===== src/rtl/mem_port_arbiter.sv =====
// mem_port_arbiter: round-robin arbiter sharing one memory port among NUM_REQ engines.
// Define ARB_TIMEOUT_EN to revoke grants held MAX_HOLD cycles without mem_opdone.
module mem_port_arbiter #(
    parameter int NUM_REQ  = 4,
    parameter int MAX_HOLD = 256
) (
    input  logic                  clk,
    input  logic                  reset,
    input  logic [2*NUM_REQ-1:0]  req_op,
    input  logic [32*NUM_REQ-1:0] req_addr,
    input  logic [32*NUM_REQ-1:0] req_wdata,
    output logic [31:0]           req_rdata,
    output logic [NUM_REQ-1:0]    req_opdone,
    output logic [1:0]            mem_operation,
    output logic [31:0]           mem_addr,
    output logic [31:0]           mem_wdata,
    input  logic [31:0]           mem_rdata,
    input  logic                  mem_opdone,
    output logic [NUM_REQ-1:0]    grant,
    output logic                  timeout
);
    localparam int IW = $clog2(NUM_REQ);
    typedef enum logic [1:0] {IDLE, GRANTED, RELEASE} state_t;
    state_t state, state_n;
    logic [NUM_REQ-1:0] active, eligible, grant_n;
    logic [IW-1:0] gidx, gidx_n, last, last_n, win;
    logic granted;

    if (NUM_REQ < 2 || NUM_REQ > 8 || MAX_HOLD < 1) begin : g_bad_cfg
        $error("mem_port_arbiter: unsupported NUM_REQ/MAX_HOLD");
    end

    // Read (01) and write (11) share bit 0; 00 and reserved 10 do not.
    always_comb begin
        for (int r = 0; r < NUM_REQ; r++) active[r] = req_op[2*r];
    end

`ifdef ARB_TIMEOUT_EN
    logic [NUM_REQ-1:0] mask, mask_n, idle_op;
    logic [31:0] hold, hold_n;
    logic timeout_n;
    always_comb begin
        for (int r = 0; r < NUM_REQ; r++) idle_op[r] = req_op[2*r+:2] == 2'b00;
    end
    assign eligible = active & ~mask;
`else
    assign eligible = active;
    assign timeout  = 1'b0;
`endif

    // Scan downward so the candidate nearest after last overwrites the rest.
    always_comb begin
        win = last;
        for (int k = NUM_REQ; k >= 1; k--)
            if (eligible[(int'(last) + k) % NUM_REQ]) win = IW'((int'(last) + k) % NUM_REQ);
    end

    assign granted       = state == GRANTED;
    assign req_rdata     = mem_rdata;
    assign mem_operation = granted ? req_op[2*gidx+:2] : 2'b00;
    assign mem_addr      = granted ? req_addr[32*gidx+:32] : 32'd0;
    assign mem_wdata     = granted ? req_wdata[32*gidx+:32] : 32'd0;
    assign req_opdone    = (granted && mem_opdone) ? grant : '0;

    always_comb begin
        state_n = state;
        grant_n = grant;
        gidx_n  = gidx;
        last_n  = last;
`ifdef ARB_TIMEOUT_EN
        mask_n    = mask & ~idle_op;
        hold_n    = hold;
        timeout_n = 1'b0;
`endif
        case (state)
            IDLE: if (|eligible) begin
                state_n = GRANTED;
                grant_n = NUM_REQ'(1) << win;
                gidx_n  = win;
`ifdef ARB_TIMEOUT_EN
                hold_n  = 32'd0;
`endif
            end
            GRANTED: if (!active[gidx]) begin
                state_n = RELEASE;
                grant_n = '0;
                last_n  = gidx;
            end
`ifdef ARB_TIMEOUT_EN
            else if (!mem_opdone && hold == 32'(MAX_HOLD - 1)) begin
                state_n      = RELEASE;
                grant_n      = '0;
                last_n       = gidx;
                timeout_n    = 1'b1;
                mask_n[gidx] = 1'b1;
            end else begin
                hold_n = mem_opdone ? 32'd0 : hold + 32'd1;
            end
`endif
            default: state_n = IDLE;
        endcase
    end

    always_ff @(posedge clk or posedge reset) begin
        if (reset) begin
            state <= IDLE;
            grant <= '0;
            gidx  <= '0;
            last  <= IW'(NUM_REQ - 1);
`ifdef ARB_TIMEOUT_EN
            mask    <= '0;
            hold    <= 32'd0;
            timeout <= 1'b0;
`endif
        end else begin
            state <= state_n;
            grant <= grant_n;
            gidx  <= gidx_n;
            last  <= last_n;
`ifdef ARB_TIMEOUT_EN
            mask    <= mask_n;
            hold    <= hold_n;
            timeout <= timeout_n;
`endif
        end
    end
endmodule


===== config.mk =====
export PLATFORM = asap7
export DESIGN_NAME = mem_port_arbiter
export DESIGN_NICKNAME = d
export VERILOG_FILES = /design/src/rtl/mem_port_arbiter.sv
export SDC_FILE = /design/constraint.sdc
export NUM_CORES = 1
export LEC_CHECK = 0
export ABC_AREA = 1
export ABC_CLOCK_PERIOD_IN_PS = 430
export BUFFER_PORTS_ARGS = -buffer_cell BUFx4_ASAP7_75t_R
export CAP_MARGIN = 10
export CORE_ASPECT_RATIO = 0.6
export CORE_UTILIZATION = 39
export CORNER = TC
export DETAILED_ROUTE_END_ITERATION = 6
export PLACE_DENSITY = 0.84
export SLEW_MARGIN = 20
export SYNTH_ARGS = -nofsm -noshare
export SYNTH_HDL_FRONTEND = slang
export SYNTH_SLANG_ARGS = --single-unit

===== constraint.sdc =====
# times in ps, capacitances in fF
create_clock -name clk -period 430 [get_ports clk]
set_clock_uncertainty 20 [all_clocks]
set_input_delay 107.5 -clock clk [delete_from_list [all_inputs] [get_ports clk]]
set_output_delay 107.5 -clock clk [all_outputs]
set_load 2 [all_outputs]

; ---- After elaboration in Yosys (flattened, before gate mapping)
; Cells that the tools add are included.
[totals]
ff_bits = 10
elab_cells = 65
out_inout_bits = 107
inputBits = 299
[op_classes]
add_sub_neg = 4
bitwise_logic = 5
shift = 4
n_reduce_logical = 12
n_eq_ne = 3
mux = 28
n_lt_le_gt_ge = 5
[op_table]
columns = operator, n
row1 = $shiftx A128 B8 Y32, 2
row2 = $mux W32, 2
row3 = $lt A3 B4 Y1 const B, 4
row4 = $mux W2, 7
row5 = $mux W4, 3
row6 = $bmux W1 S2, 5
row7 = $mux W1, 9
row8 = $pmux W4 S2, 1
row9 = $reduce_or A2 Y1, 4
row10 = $shiftx A8 B4 Y2, 1
row11 = $reduce_and A2 Y1, 3
row12 = $add A2 B1 Y2 const B, 2
row13 = $add A2 B2 Y2 const B, 2
row14 = $and A1 B1 Y1 const A, 4
row15 = $ne A2 B2 Y1 const B, 2
row16 = $pmux W2 S2, 1
row17 = $reduce_or A4 Y1, 1
row18 = $shl A1 B2 Y4 const A, 1
row19 = $lt A2 B3 Y1 const B, 1
row20 = $reduce_and A3 Y1, 1
row21 = $eq A2 B1 Y1 const B, 1
row22 = $logic_not A2 Y1, 1
row23 = $reduce_bool A2 Y1, 1
row24 = $logic_and A1 B1 Y1, 1
row25 = $not A1 Y1, 1

; ---- Depth between registers and ports, before layout
; Gate-level depths: netlist (run 1).
[logic_depth]
word_depth = 13
mapped_depth = 9
ltp_nobuf = 8

; ---- Worst setup path after synthesis (run 1)
; OpenSTA, ideal clock, no wires.
[synth_timing]
kind = register to output
start = reg gidx[1]
end = out mem_addr[28]
required_ps = 302.5
slack_ps = 72.8
stages_incl_launch_ff = 7
path_buffers = 2
arrival_ps = 229.7
cell_sequence = DFFASRHQNx1 INVx1 BUFx2 BUFx2 OA21x2 OA21x2 OA21x2
[synth_via]
elab_chain_len = 2
[synth_rtl]
columns = element, line
row1 = "start, declared", 26  ; logic [IW-1:0] gidx, gidx_n, last, last_n, win;
row2 = "start signal, assigned", 118  ; gidx <= gidx_n;
row3 = $shiftx A128 B8 Y32, 61  ; assign mem_addr = granted ? req_addr[32*gidx+:32] : 32'd0;
row4 = $mux W32, 61
row5 = "end, declared", 15  ; output logic [31:0] mem_addr,
; Every way passes these cells.

; ---- Final worst setup path (run 1)
[layout_timing]
start = reg gidx[0]
end = out mem_wdata[28]
[layout_via]
elab_chain_len = 2
[layout_rtl]
columns = element, line
row1 = $shiftx A128 B8 Y32, 62  ; assign mem_wdata = granted ? req_wdata[32*gidx+:32] : 32'd0;
row2 = $mux W32, 62
row3 = "end, declared", 16  ; output logic [31:0] mem_wdata,
; Every way passes these cells.

==> flow_summary_export.csv, run 1 <==
group,metric,value,unit
clock_network,cts_made_buffers,3,
yosys,synth-simple-area-share,0.0790,
clock_network,clock-sinks,10,
placed_design,place_congestion,0.613,
setup_path,crit_path_top_delay_cell,"DFFASRHQNx1",
detailed_routing,vias_per_cell,7.31,
placed_design,portBuffers,340,
detailed_routing,wl_per_cell,2.65,um
setup_path,cp-start-kind,"flip-flop",
setup_path,crit_buf_inv,2,
yosys,yosysSeqAreaShare,0.0733,
run,cap_violations,0,
detailed_routing,firstDrtPassIters,4,
detailed_routing,drt_wl_total,2290,um
setup_path,critPathKind,"flip-flop to output port",
yosys,netlist_instances,511,
placed_design,hpwl,1840,um
floorplanning,fp.dieH,10.9,um
layout,layout.nets,1101,
sta,fin_crit_sh,1.00,
global_routing,overflow,0,
setup_path,cp_max_fo,34,
global_routing,track_usage,0.139,
sta,maxSlewHeadroom,0.621,
detailed_routing,drc,0,
setup_path,required,303,ps
layout,area_delta_synth_final,67.4,%
yosys,ys_async_sr_fraction,1.00,
yosys,synth_cell_types,25,
clock_network,cts-htree-levels,1,
clock_network,cts-root-to-sink-buffers,2,
layout,antenna_cells,0,
floorplanning,coreArea,128,um^2
sta,worst_slew_pin_slew,121,ps
clock_network,hold_buffers,0,
setup_path,critPathCaptureType,"output port",
layout,fin_util,0.677,
yosys,synth_comb_area_leader,"compound AO/OA/AOI/OAI gates",
outcome,outcome,"finished with violations",
sta,rsz0062_at_grt,"true",
yosys,ys_warn_count,1,
setup_path,cp_common_cell,"OA21x2",
yosys,synth_compound_area_frac,0.702,
floorplanning,die-area,184,um^2
setup_path,cp_cell_sequence,"BUFx24 > OA21x2 > OA21x2 > OA21x2 > BUFx4",
yosys,syn-cell-area,51.7,um^2
sta,hold_violations,0,
yosys,ys_ff_latch,10,
power,finalPower,1.41,mW
sta,slew_viol_final,0,
sta,timing.fmax,2.32,GHz
setup_path,critPathArrivalTime,303,ps
clock_network,path_clk_slew,15,ps
floorplanning,fp-row-count,32,
clock_network,clkLatencyLatePin,48,ps
floorplanning,die_x,16.9,um
hold_path,hold_class,"flip-flop to flip-flop",
sta,worst_slack,-0.215,ps
outcome,violations,"negative setup slack",
placed_design,place_ws,50.5,ps
yosys,avgSynthCellArea,0.101,um^2
layout,nFillCells,713,
global_routing,grt_pass1_wl,3270,um
floorplanning,pin_count,406,
detailed_routing,first_iter_violations,101,
sta,finalSetupViolCount,1,
layout,drive_gt1_frac,0.883,
setup_path,cpPeakStageDelay,90,ps
sta,period_minus_slack,430,ps
detailed_routing,ant_nets,0,
global_routing,grt_max_degree,135,
clock_network,cts_tree,"built",
power,cellLeakagePower,91.4,nW
power,power_per_cell_area,16400,mW/mm^2
power,ir_worst_vdd,6140,uV
clock_network,cts_root_buf,"BUFx4",
yosys,synth_xor_area_frac,0.00649,
setup_path,crit_family,"flip-flops",
yosys,synthFlopType,"DFFASRHQNx1",
floorplanning,initial_core_util,0.404,
global_routing,grt_pass1_vias,6076,
detailed_routing,vias,6324,
yosys,synthAdderAreaFrac,0,
==> report_power, final <==
part,internal [mW],switching (mW),total (mW)
combinational,0.773,0.554,1.33
clock,0.0202,0.00952,0.0297
sequential,0.0406,0.0174,0.0580
total,0.834,0.581,1.41
==> cell usage after synthesis (2+ instances only) <==
library cell / instances / share of area
NAND2x1: 8 / 0.014
AO21x1: 6 / 0.010
BUFx6f: 2 / 0.0056
INVx2: 2 / 0.0023
BUFx2: 82 / 0.12
NOR2x1: 17 / 0.029
OA21x2: 326 / 0.64
OAI21x1: 16 / 0.036
INVx1: 15 / 0.013
NOR2x2: 2 / 0.0056
AND3x1: 4 / 0.0068
DFFASRHQNx1: 10 / 0.073
AND2x2: 5 / 0.0085
NAND3x1: 3 / 0.0093
AOI21x1: 3 / 0.0068
==> layer usage <==
layer / GRT usage / up-vias / routed length (um)
M1: - / 2359 / -
M4: 0.119 / 210 / 487
M2: 0.263 / 3058 / 671
M5: 0.0724 / 44 / 217
M3: 0.224 / 643 / 870
M6: 0.0279 / 10 / 43
M7: 0 / - / 0
==> layout by cell type (no fill, tap or decap), types with 2 or more instances in the layout <==
cell / n
AND3x1: 4
NAND3x1: 3
OAI21x1: 16
BUFx4: 336
NOR2x1: 17
NAND2x1: 8
BUFx4f: 7
NOR2x2: 2
BUFx16f: 2
INVx2: 4
AO21x1: 6
BUFx12f: 3
BUFx6f: 4
INVx1: 13
AND2x2: 5
AOI21x1: 3
TIEHIx1: 10
OA21x2: 326
DFFASRHQNx1: 10
BUFx3: 10
==> cells by family after synthesis <==
kind of cell,Yosys count
AOI/OAI and AO/OA,353
buffers and inverters,102
and+or+nand+nor,42
DFF,10
xor gates and xnor gates,2
other,2
==> layout make-up <==
class,count,area (um^2),share of cell area
repair buffers,361,38.3,0.443
multi-input cells,397,40.7,0.470
flip-flops and latches,10,3.79,0.0438
inverters,17,0.831,0.00961
clock buffers,4,0.481,0.00556
well taps,64,1.87,0.0216
repair inverters,1,0.0583,0.000674
tie cells,11,0.481,0.00556
==> path summary, 6_finish.rpt <==
path	startpoint	endpoint	slack [ps]	cells past startpoint
min	grant[3]	grant[3]	56	3
min reg2reg	grant[3]	grant[3]	56	3
min in group asynchronous	reset	grant[3]	65	2
max reg2reg	gidx[0]	grant[2]	69	11
max	gidx[0]	mem_wdata[28]	-0.2	5
max in group asynchronous	reset	last[1]	279	2
==> flip-flops by register name (all words and copies together), names as in the netlist <==
name,cells
grant,4
state,2
last,2
gidx,2
==> worst reg2reg max path, stage delays in order, from the launching register on <==
cell	delay [ps]
DFFASRHQNx1	90
BUFx3	41
BUFx16f	26
OAI21x1	13
AO21x2	20
OAI21x1	15
BUFx3	23
NOR2x2	20
NOR2x2	26
INVx1	17
NAND2x1	16
OAI21x1	15
==> stage by stage <==
step / hold slack (ps) / area [um^2] / std cells / TNS (ps)
floorplan: 60.8 / 52.1 / 520 / 0
global placement: 55.6 / 83.6 / 849 / 0
detailed placement: 55.5 / 83.6 / 849 / 0
CTS: 55.6 / 84.1 / 853 / 0
global route: 59.4 / 86.5 / 865 / -81.2
finish: 55.9 / 86.5 / 865 / -0.215
==> timing repair <==
item,4_1_cts,5_1_grt
setup buffers,0,6
pin swaps,0,3
resized for setup,1,18
cloned,0,6
setup endpoints to repair,3,58
Note: power is estimated with default switching activity, not from simulation.
==> run 2, diff against run 1 <==
CORE_MARGIN = 1   (was not set)
PLACE_DENSITY = 0.91   (was 0.84)
==> run 2 against run 1 <==
Against the previous run:
- the run now ends clean
- cell count down 0.12%
- sequential power shrank 7.1%
- sequential share of layout area is 0.055 points higher
- combinational power is essentially flat
- register-to-register slack improved by 30 ps
- total power fell by 2.4%
- global-route usage down 0.65 points
- critical path depth increased by 1
- die area unchanged
- largest power group unchanged
==> flow_summary_export.csv, run 2 (synthesis results as in run 1) <==
group,metric,value,unit
setup_path,rr_worst_depth,10,
global_routing,track_usage,0.132,
layout,layout.nets,1100,
global_routing,grt_pass1_vias,6174,
layout,stdcell_count,864,
power,p_sw_frac,0.413,
layout,mostFrequentLayoutCells,"344 x BUFx4, 326 x OA21x2, 17 x NOR2x1",
setup_path,cp_max_fo,32,
layout,layout_commonest_cell,"BUFx4",
setup_path,critPathArrivalTime,302,ps
sta,worst_slew_pin_slew,111,ps
sta,maxSlewHeadroom,0.654,
clock_network,path_clk_slew,16,ps
sta,period_minus_slack,429,ps
clock_network,cts-htree-levels,1,
layout,drive_gt1_frac,0.883,
layout,nFillCells,639,
setup_path,critPathCaptureType,"output port",
detailed_routing,ant_nets,0,
power,power_per_cell_area,16200,mW/mm^2
placed_design,hpwl,1750,um
clock_network,clkLatencyLatePin,48,ps
hold_path,worstHoldStart,"grant[3]",
detailed_routing,first_iter_violations,136,
clock_network,cts_made_buffers,3,
clock_network,clock-sinks,10,
global_routing,grt_pass1_wl,3150,um
clock_network,cts_root_buf,"BUFx4",
sta,fin_crit_sh,0.999,
floorplanning,initial_core_util,0.404,
power,p_seq_frac,0.039,
hold_path,hold_depth,3,
detailed_routing,vias,6263,
power,power.share.clock,0.022,
placed_design,portBuffers,340,
placed_design,place_ws,54.9,ps
placed_design,dp.cells,853,
power,ir_worst_vdd,5270,uV
detailed_routing,drc,0,
setup_path,required,303,ps
outcome,outcome,"finished clean",
placed_design,place_congestion,0.598,
detailed_routing,wl_per_cell,2.48,um
power,switching_power,571,uW
detailed_routing,firstDrtPassIters,3,
sta,setup_tns,0,ps
global_routing,overflow,0,
sta,finalSetupViolCount,0,
sta,worst_slack,0.523,ps
sta,timing.fmax,2.33,GHz
layout,largest-register,"grant",
power,cellLeakagePower,89.4,nW
setup_path,r2r-start,"gidx[0]",
clock_network,hold_buffers,0,
layout,antenna_cells,0,
setup_path,reg2reg_to,"grant[2]",
setup_path,regToRegSetupSlack,99,ps
hold_path,hold_class,"flip-flop to flip-flop",
sta,slew_viol_final,0,
hold_path,min_to,"grant[3]",
detailed_routing,drt_wl_total,2140,um
power,p_int,810,uW
detailed_routing,vias_per_cell,7.25,
setup_path,critPathKind,"flip-flop to output port",
global_routing,grt_max_degree,71,
floorplanning,pin_count,406,
sta,whs,57.0,ps
clock_network,cts_tree,"built",
floorplanning,die-area,184,um^2
setup_path,cp-start-kind,"flip-flop",
sta,hold_violations,0,
run,cap_violations,0,
power,finalPower,1.38,mW
floorplanning,die_x,16.9,um
clock_network,cts-root-to-sink-buffers,2,
power,comb_power_share,0.939,
floorplanning,coreArea,128,um^2
floorplanning,fp-row-count,32,
setup_path,crit_start,"gidx[0]",
layout,largest_reg_flops,4,
floorplanning,fp.dieH,10.9,um
layout,area_delta_synth_final,65.3,%
-- run 2: cell types whose count changed in the layout (fill, tap and decap cells not counted), sizes merged --
cell / change
BUF: -1
-- run 2: worst max-delay path, cell delays in order (launching register included) --
cell and delay (ps):
DFFASRHQNx1 78, BUFx6f 32, BUFx12 29, OA21x2 32, OA21x2 17, OA21x2 23
BUFx4 28
-- run 2: layer usage --
layer  GRT usage  wire (um)  share of wire
M3         0.228        852           0.40
M6        0.0224         34          0.016
M5        0.0568        168          0.078
M2         0.257        646           0.30
M4         0.101        442           0.21
M7             0          0              0
-- run 2: area by class of cell --
cell class	count	area, um^2	area share
clock buffer	4	0.481	0.00563
inverter	17	0.831	0.00973
multi-input combinational	397	40.7	0.476
sequential	10	3.79	0.0444
tap	64	1.87	0.0218
tie	11	0.481	0.00563
timing repair buffer	360	37.3	0.436
timing repair inverter	1	0.0583	0.000683
-- run 2: power by group through the flow --
stage	registers, mW	logic, mW	clock network, mW
global placement	0.0540	1.25	0
finish	0.0539	1.30	0.0303
floorplan	0.0474	0.974	0
CTS	0.0539	1.27	0.0306
global route	0.0547	1.34	0.0313
detailed placement	0.0545	1.27	0
-- run 2: how the worst max path moves through the flow --
stage	end	slack [ps]	cells past startpoint
global route	mem_operation[0]	-0.6	6
global placement	mem_operation[0]	55	6
finish	mem_wdata[8]	0.5	6
CTS	mem_operation[0]	0.9	6
detailed placement	mem_operation[0]	55	6
floorplan	mem_addr[28]	73	6
-- run 2: timing repair --
action                                  in CTS  in global routing
endpoints found under the setup margin       0                 41
setup buffers                                0                  3
gates resized for setup                      0                 11
-- run 2: metrics by stage --
stage	area, um^2	util
final	85.4	0.668
after CTS	84.5	0.661
after floorplan	52.1	-
after global routing	85.4	0.668
after global placement	84.0	0.657
after detailed placement	84.0	0.657
==> run 3, diff against run 2 <==
PLACE_DENSITY = 0.9   (was 0.91)
REMOVE_ABC_BUFFERS = 1   (was not set)
SKIP_LAST_GASP = 1   (was not set)
==> run 3 against run 2 <==
Against the previous run:
- worst hold slack better by 0.17 ps
- setup slack got worse by 0.097 ps
- cell count fell by 0.46%
- wire length increased by 8.5%
- utilization is 0.23 points higher
- die area stayed put
- total power increased by 0.63%
- sequential cell count did not move
- first-iteration DRC count shrank 34%
- combinational power hardly changed
==> flow_summary_export.csv, run 3 (synthesis results as in run 1) <==
group,metric,value,unit
setup_path,required,303,ps
setup_path,critPathCaptureType,"output port",
power,ir_worst_vdd,4540,uV
layout,largest_reg_flops,4,
hold_path,hold_depth,3,
sta,whs,57.2,ps
setup_path,reg2reg_to,"grant[2]",
floorplanning,die_x,16.9,um
clock_network,clock-sinks,10,
sta,period_minus_slack,430,ps
sta,finalSetupViolCount,0,
clock_network,cts-root-to-sink-buffers,2,
floorplanning,fp.dieH,10.9,um
sta,fin_crit_sh,0.999,
setup_path,critPathArrivalTime,302,ps
clock_network,path_clk_slew,15,ps
sta,timing.fmax,2.33,GHz
detailed_routing,wl_per_cell,2.70,um
layout,layout_commonest_cell,"BUFx4",
sta,maxSlewHeadroom,0.583,
sta,slew_viol_final,0,
placed_design,place_congestion,0.586,
layout,fin_area,85.7,um^2
setup_path,critPathKind,"flip-flop to output port",
placed_design,portBuffers,340,
detailed_routing,ant_nets,0,
sta,hold_violations,0,
layout,drive_gt1_frac,0.882,
placed_design,placed_area,83.9,um^2
detailed_routing,drc,0,
floorplanning,pin_count,406,
setup_path,cp-start-kind,"flip-flop",
layout,area_delta_synth_final,65.9,%
placed_design,place_ws,49.9,ps
floorplanning,initial_core_util,0.404,
sta,rsz0062_at_grt,"true",
sta,worst_slack,0.426,ps
clock_network,cts-htree-levels,1,
detailed_routing,firstDrtPassIters,4,
detailed_routing,vias_per_cell,7.43,
sta,worst_slew_pin_slew,134,ps
layout,stdcell_count,860,
global_routing,grt_pass1_wl,3340,um
setup_path,cp_max_fo,33,
power,power_per_cell_area,16200,mW/mm^2
hold_path,hold_class,"flip-flop to flip-flop",
global_routing,grt_pass1_vias,6306,
setup_path,rr_worst_depth,8,
global_routing,track_usage,0.145,
floorplanning,coreArea,128,um^2
clock_network,hold_buffers,0,
layout,fin_util,0.671,
clock_network,cts_tree,"built",
detailed_routing,drt_wl_total,2330,um
placed_design,hpwl,1920,um
hold_path,min_to,"grant[3]",
floorplanning,fp-row-count,32,
clock_network,cts_made_buffers,3,
setup_path,r2r-start,"last[0]",
layout,largest-register,"grant",
clock_network,clkLatencyLatePin,48,ps
setup_path,regToRegSetupSlack,71,ps
detailed_routing,first_iter_violations,90,
detailed_routing,vias,6387,
placed_design,dp.cells,850,
power,cellLeakagePower,90.2,nW
global_routing,grt_max_degree,135,
run,cap_violations,0,
layout,layout.nets,1096,
floorplanning,die-area,184,um^2
layout,antenna_cells,0,
outcome,outcome,"finished clean",
clock_network,cts_root_buf,"BUFx4",
global_routing,overflow,0,
hold_path,worstHoldStart,"grant[3]",
layout,mostFrequentLayoutCells,"343 x BUFx4, 326 x OA21x2, 17 x NOR2x1",
## run 3: cell types whose count changed in the layout (fill, tap and decap cells not counted), sizes merged
| cell | change |
|---|---|
| INV | -1 |
| BUF | -3 |
## run 3: critical path, stage by stage, from the launching register on
cell and delay [ps]:
DFFASRHQNx1 85, BUFx3 36, BUFx16f 26, OA21x2 28
OA21x2 17, OA21x2 23, BUFx4 28
## run 3: stage by stage
step | power [mW] | TNS, ps
final | 1.39 | 0
after global routing | 1.44 | -142
after CTS | 1.35 | 0
after detailed placement | 1.32 | 0
after global placement | 1.30 | 0
after floorplan | 1.01 | -46981
## run 3: worst max-delay path by stage
stage | start | end | slack (ps) | depth (start not counted)
floorplan | gidx[0] | mem_addr[0] | -683 | 3
CTS | gidx[0] | mem_operation[0] | 4 | 6
global placement | gidx[0] | mem_operation[0] | 51 | 6
detailed placement | gidx[0] | mem_operation[0] | 50 | 6
finish | gidx[0] | mem_addr[19] | 0.4 | 6
global route | gidx[0] | mem_wdata[22] | -6 | 6
## run 3: what timing repair did
| item | in CTS | in global routing |
|---|---|---|
| hold endpoints to repair | 0 | 0 |
| setup endpoints to repair | 10 | 44 |
| gates resized for setup | 1 | 6 |
| pin swaps | 0 | 2 |
| setup buffers | 0 | 3 |
| cloned | 0 | 3 |
## run 3: area by class of cell
class	count	area, um^2
Fill cell	676	42.1
Timing Repair Buffer	357	37.6
Sequential cell	10	3.79
Clock buffer	4	0.481
Tie cell	11	0.481
Inverter	17	0.846
Multi-Input combinational cell	397	40.7
Tap cell	64	1.87
## run 3: layer usage
metal / wire length (um) / part of all wire / up-vias / track usage
M1: - / - / 2349 / -
M2: 648 / 0.28 / 3128 / 0.253
M3: 844 / 0.36 / 650 / 0.232
M4: 509 / 0.22 / 218 / 0.128
M5: 252 / 0.11 / 38 / 0.0875
M6: 72 / 0.031 / 4 / 0.0464
M7: 0 / 0 / - / 0
## run 3: power breakdown
part | switching, mW | internal, mW | total [mW] | leakage, nW
Sequential | 0.0169 | 0.0406 | 0.0574 | 1.62
Clock | 0.00974 | 0.0202 | 0.0300 | 0.597
Combinational | 0.541 | 0.761 | 1.30 | 87.9
Total | 0.568 | 0.822 | 1.39 | 90.2
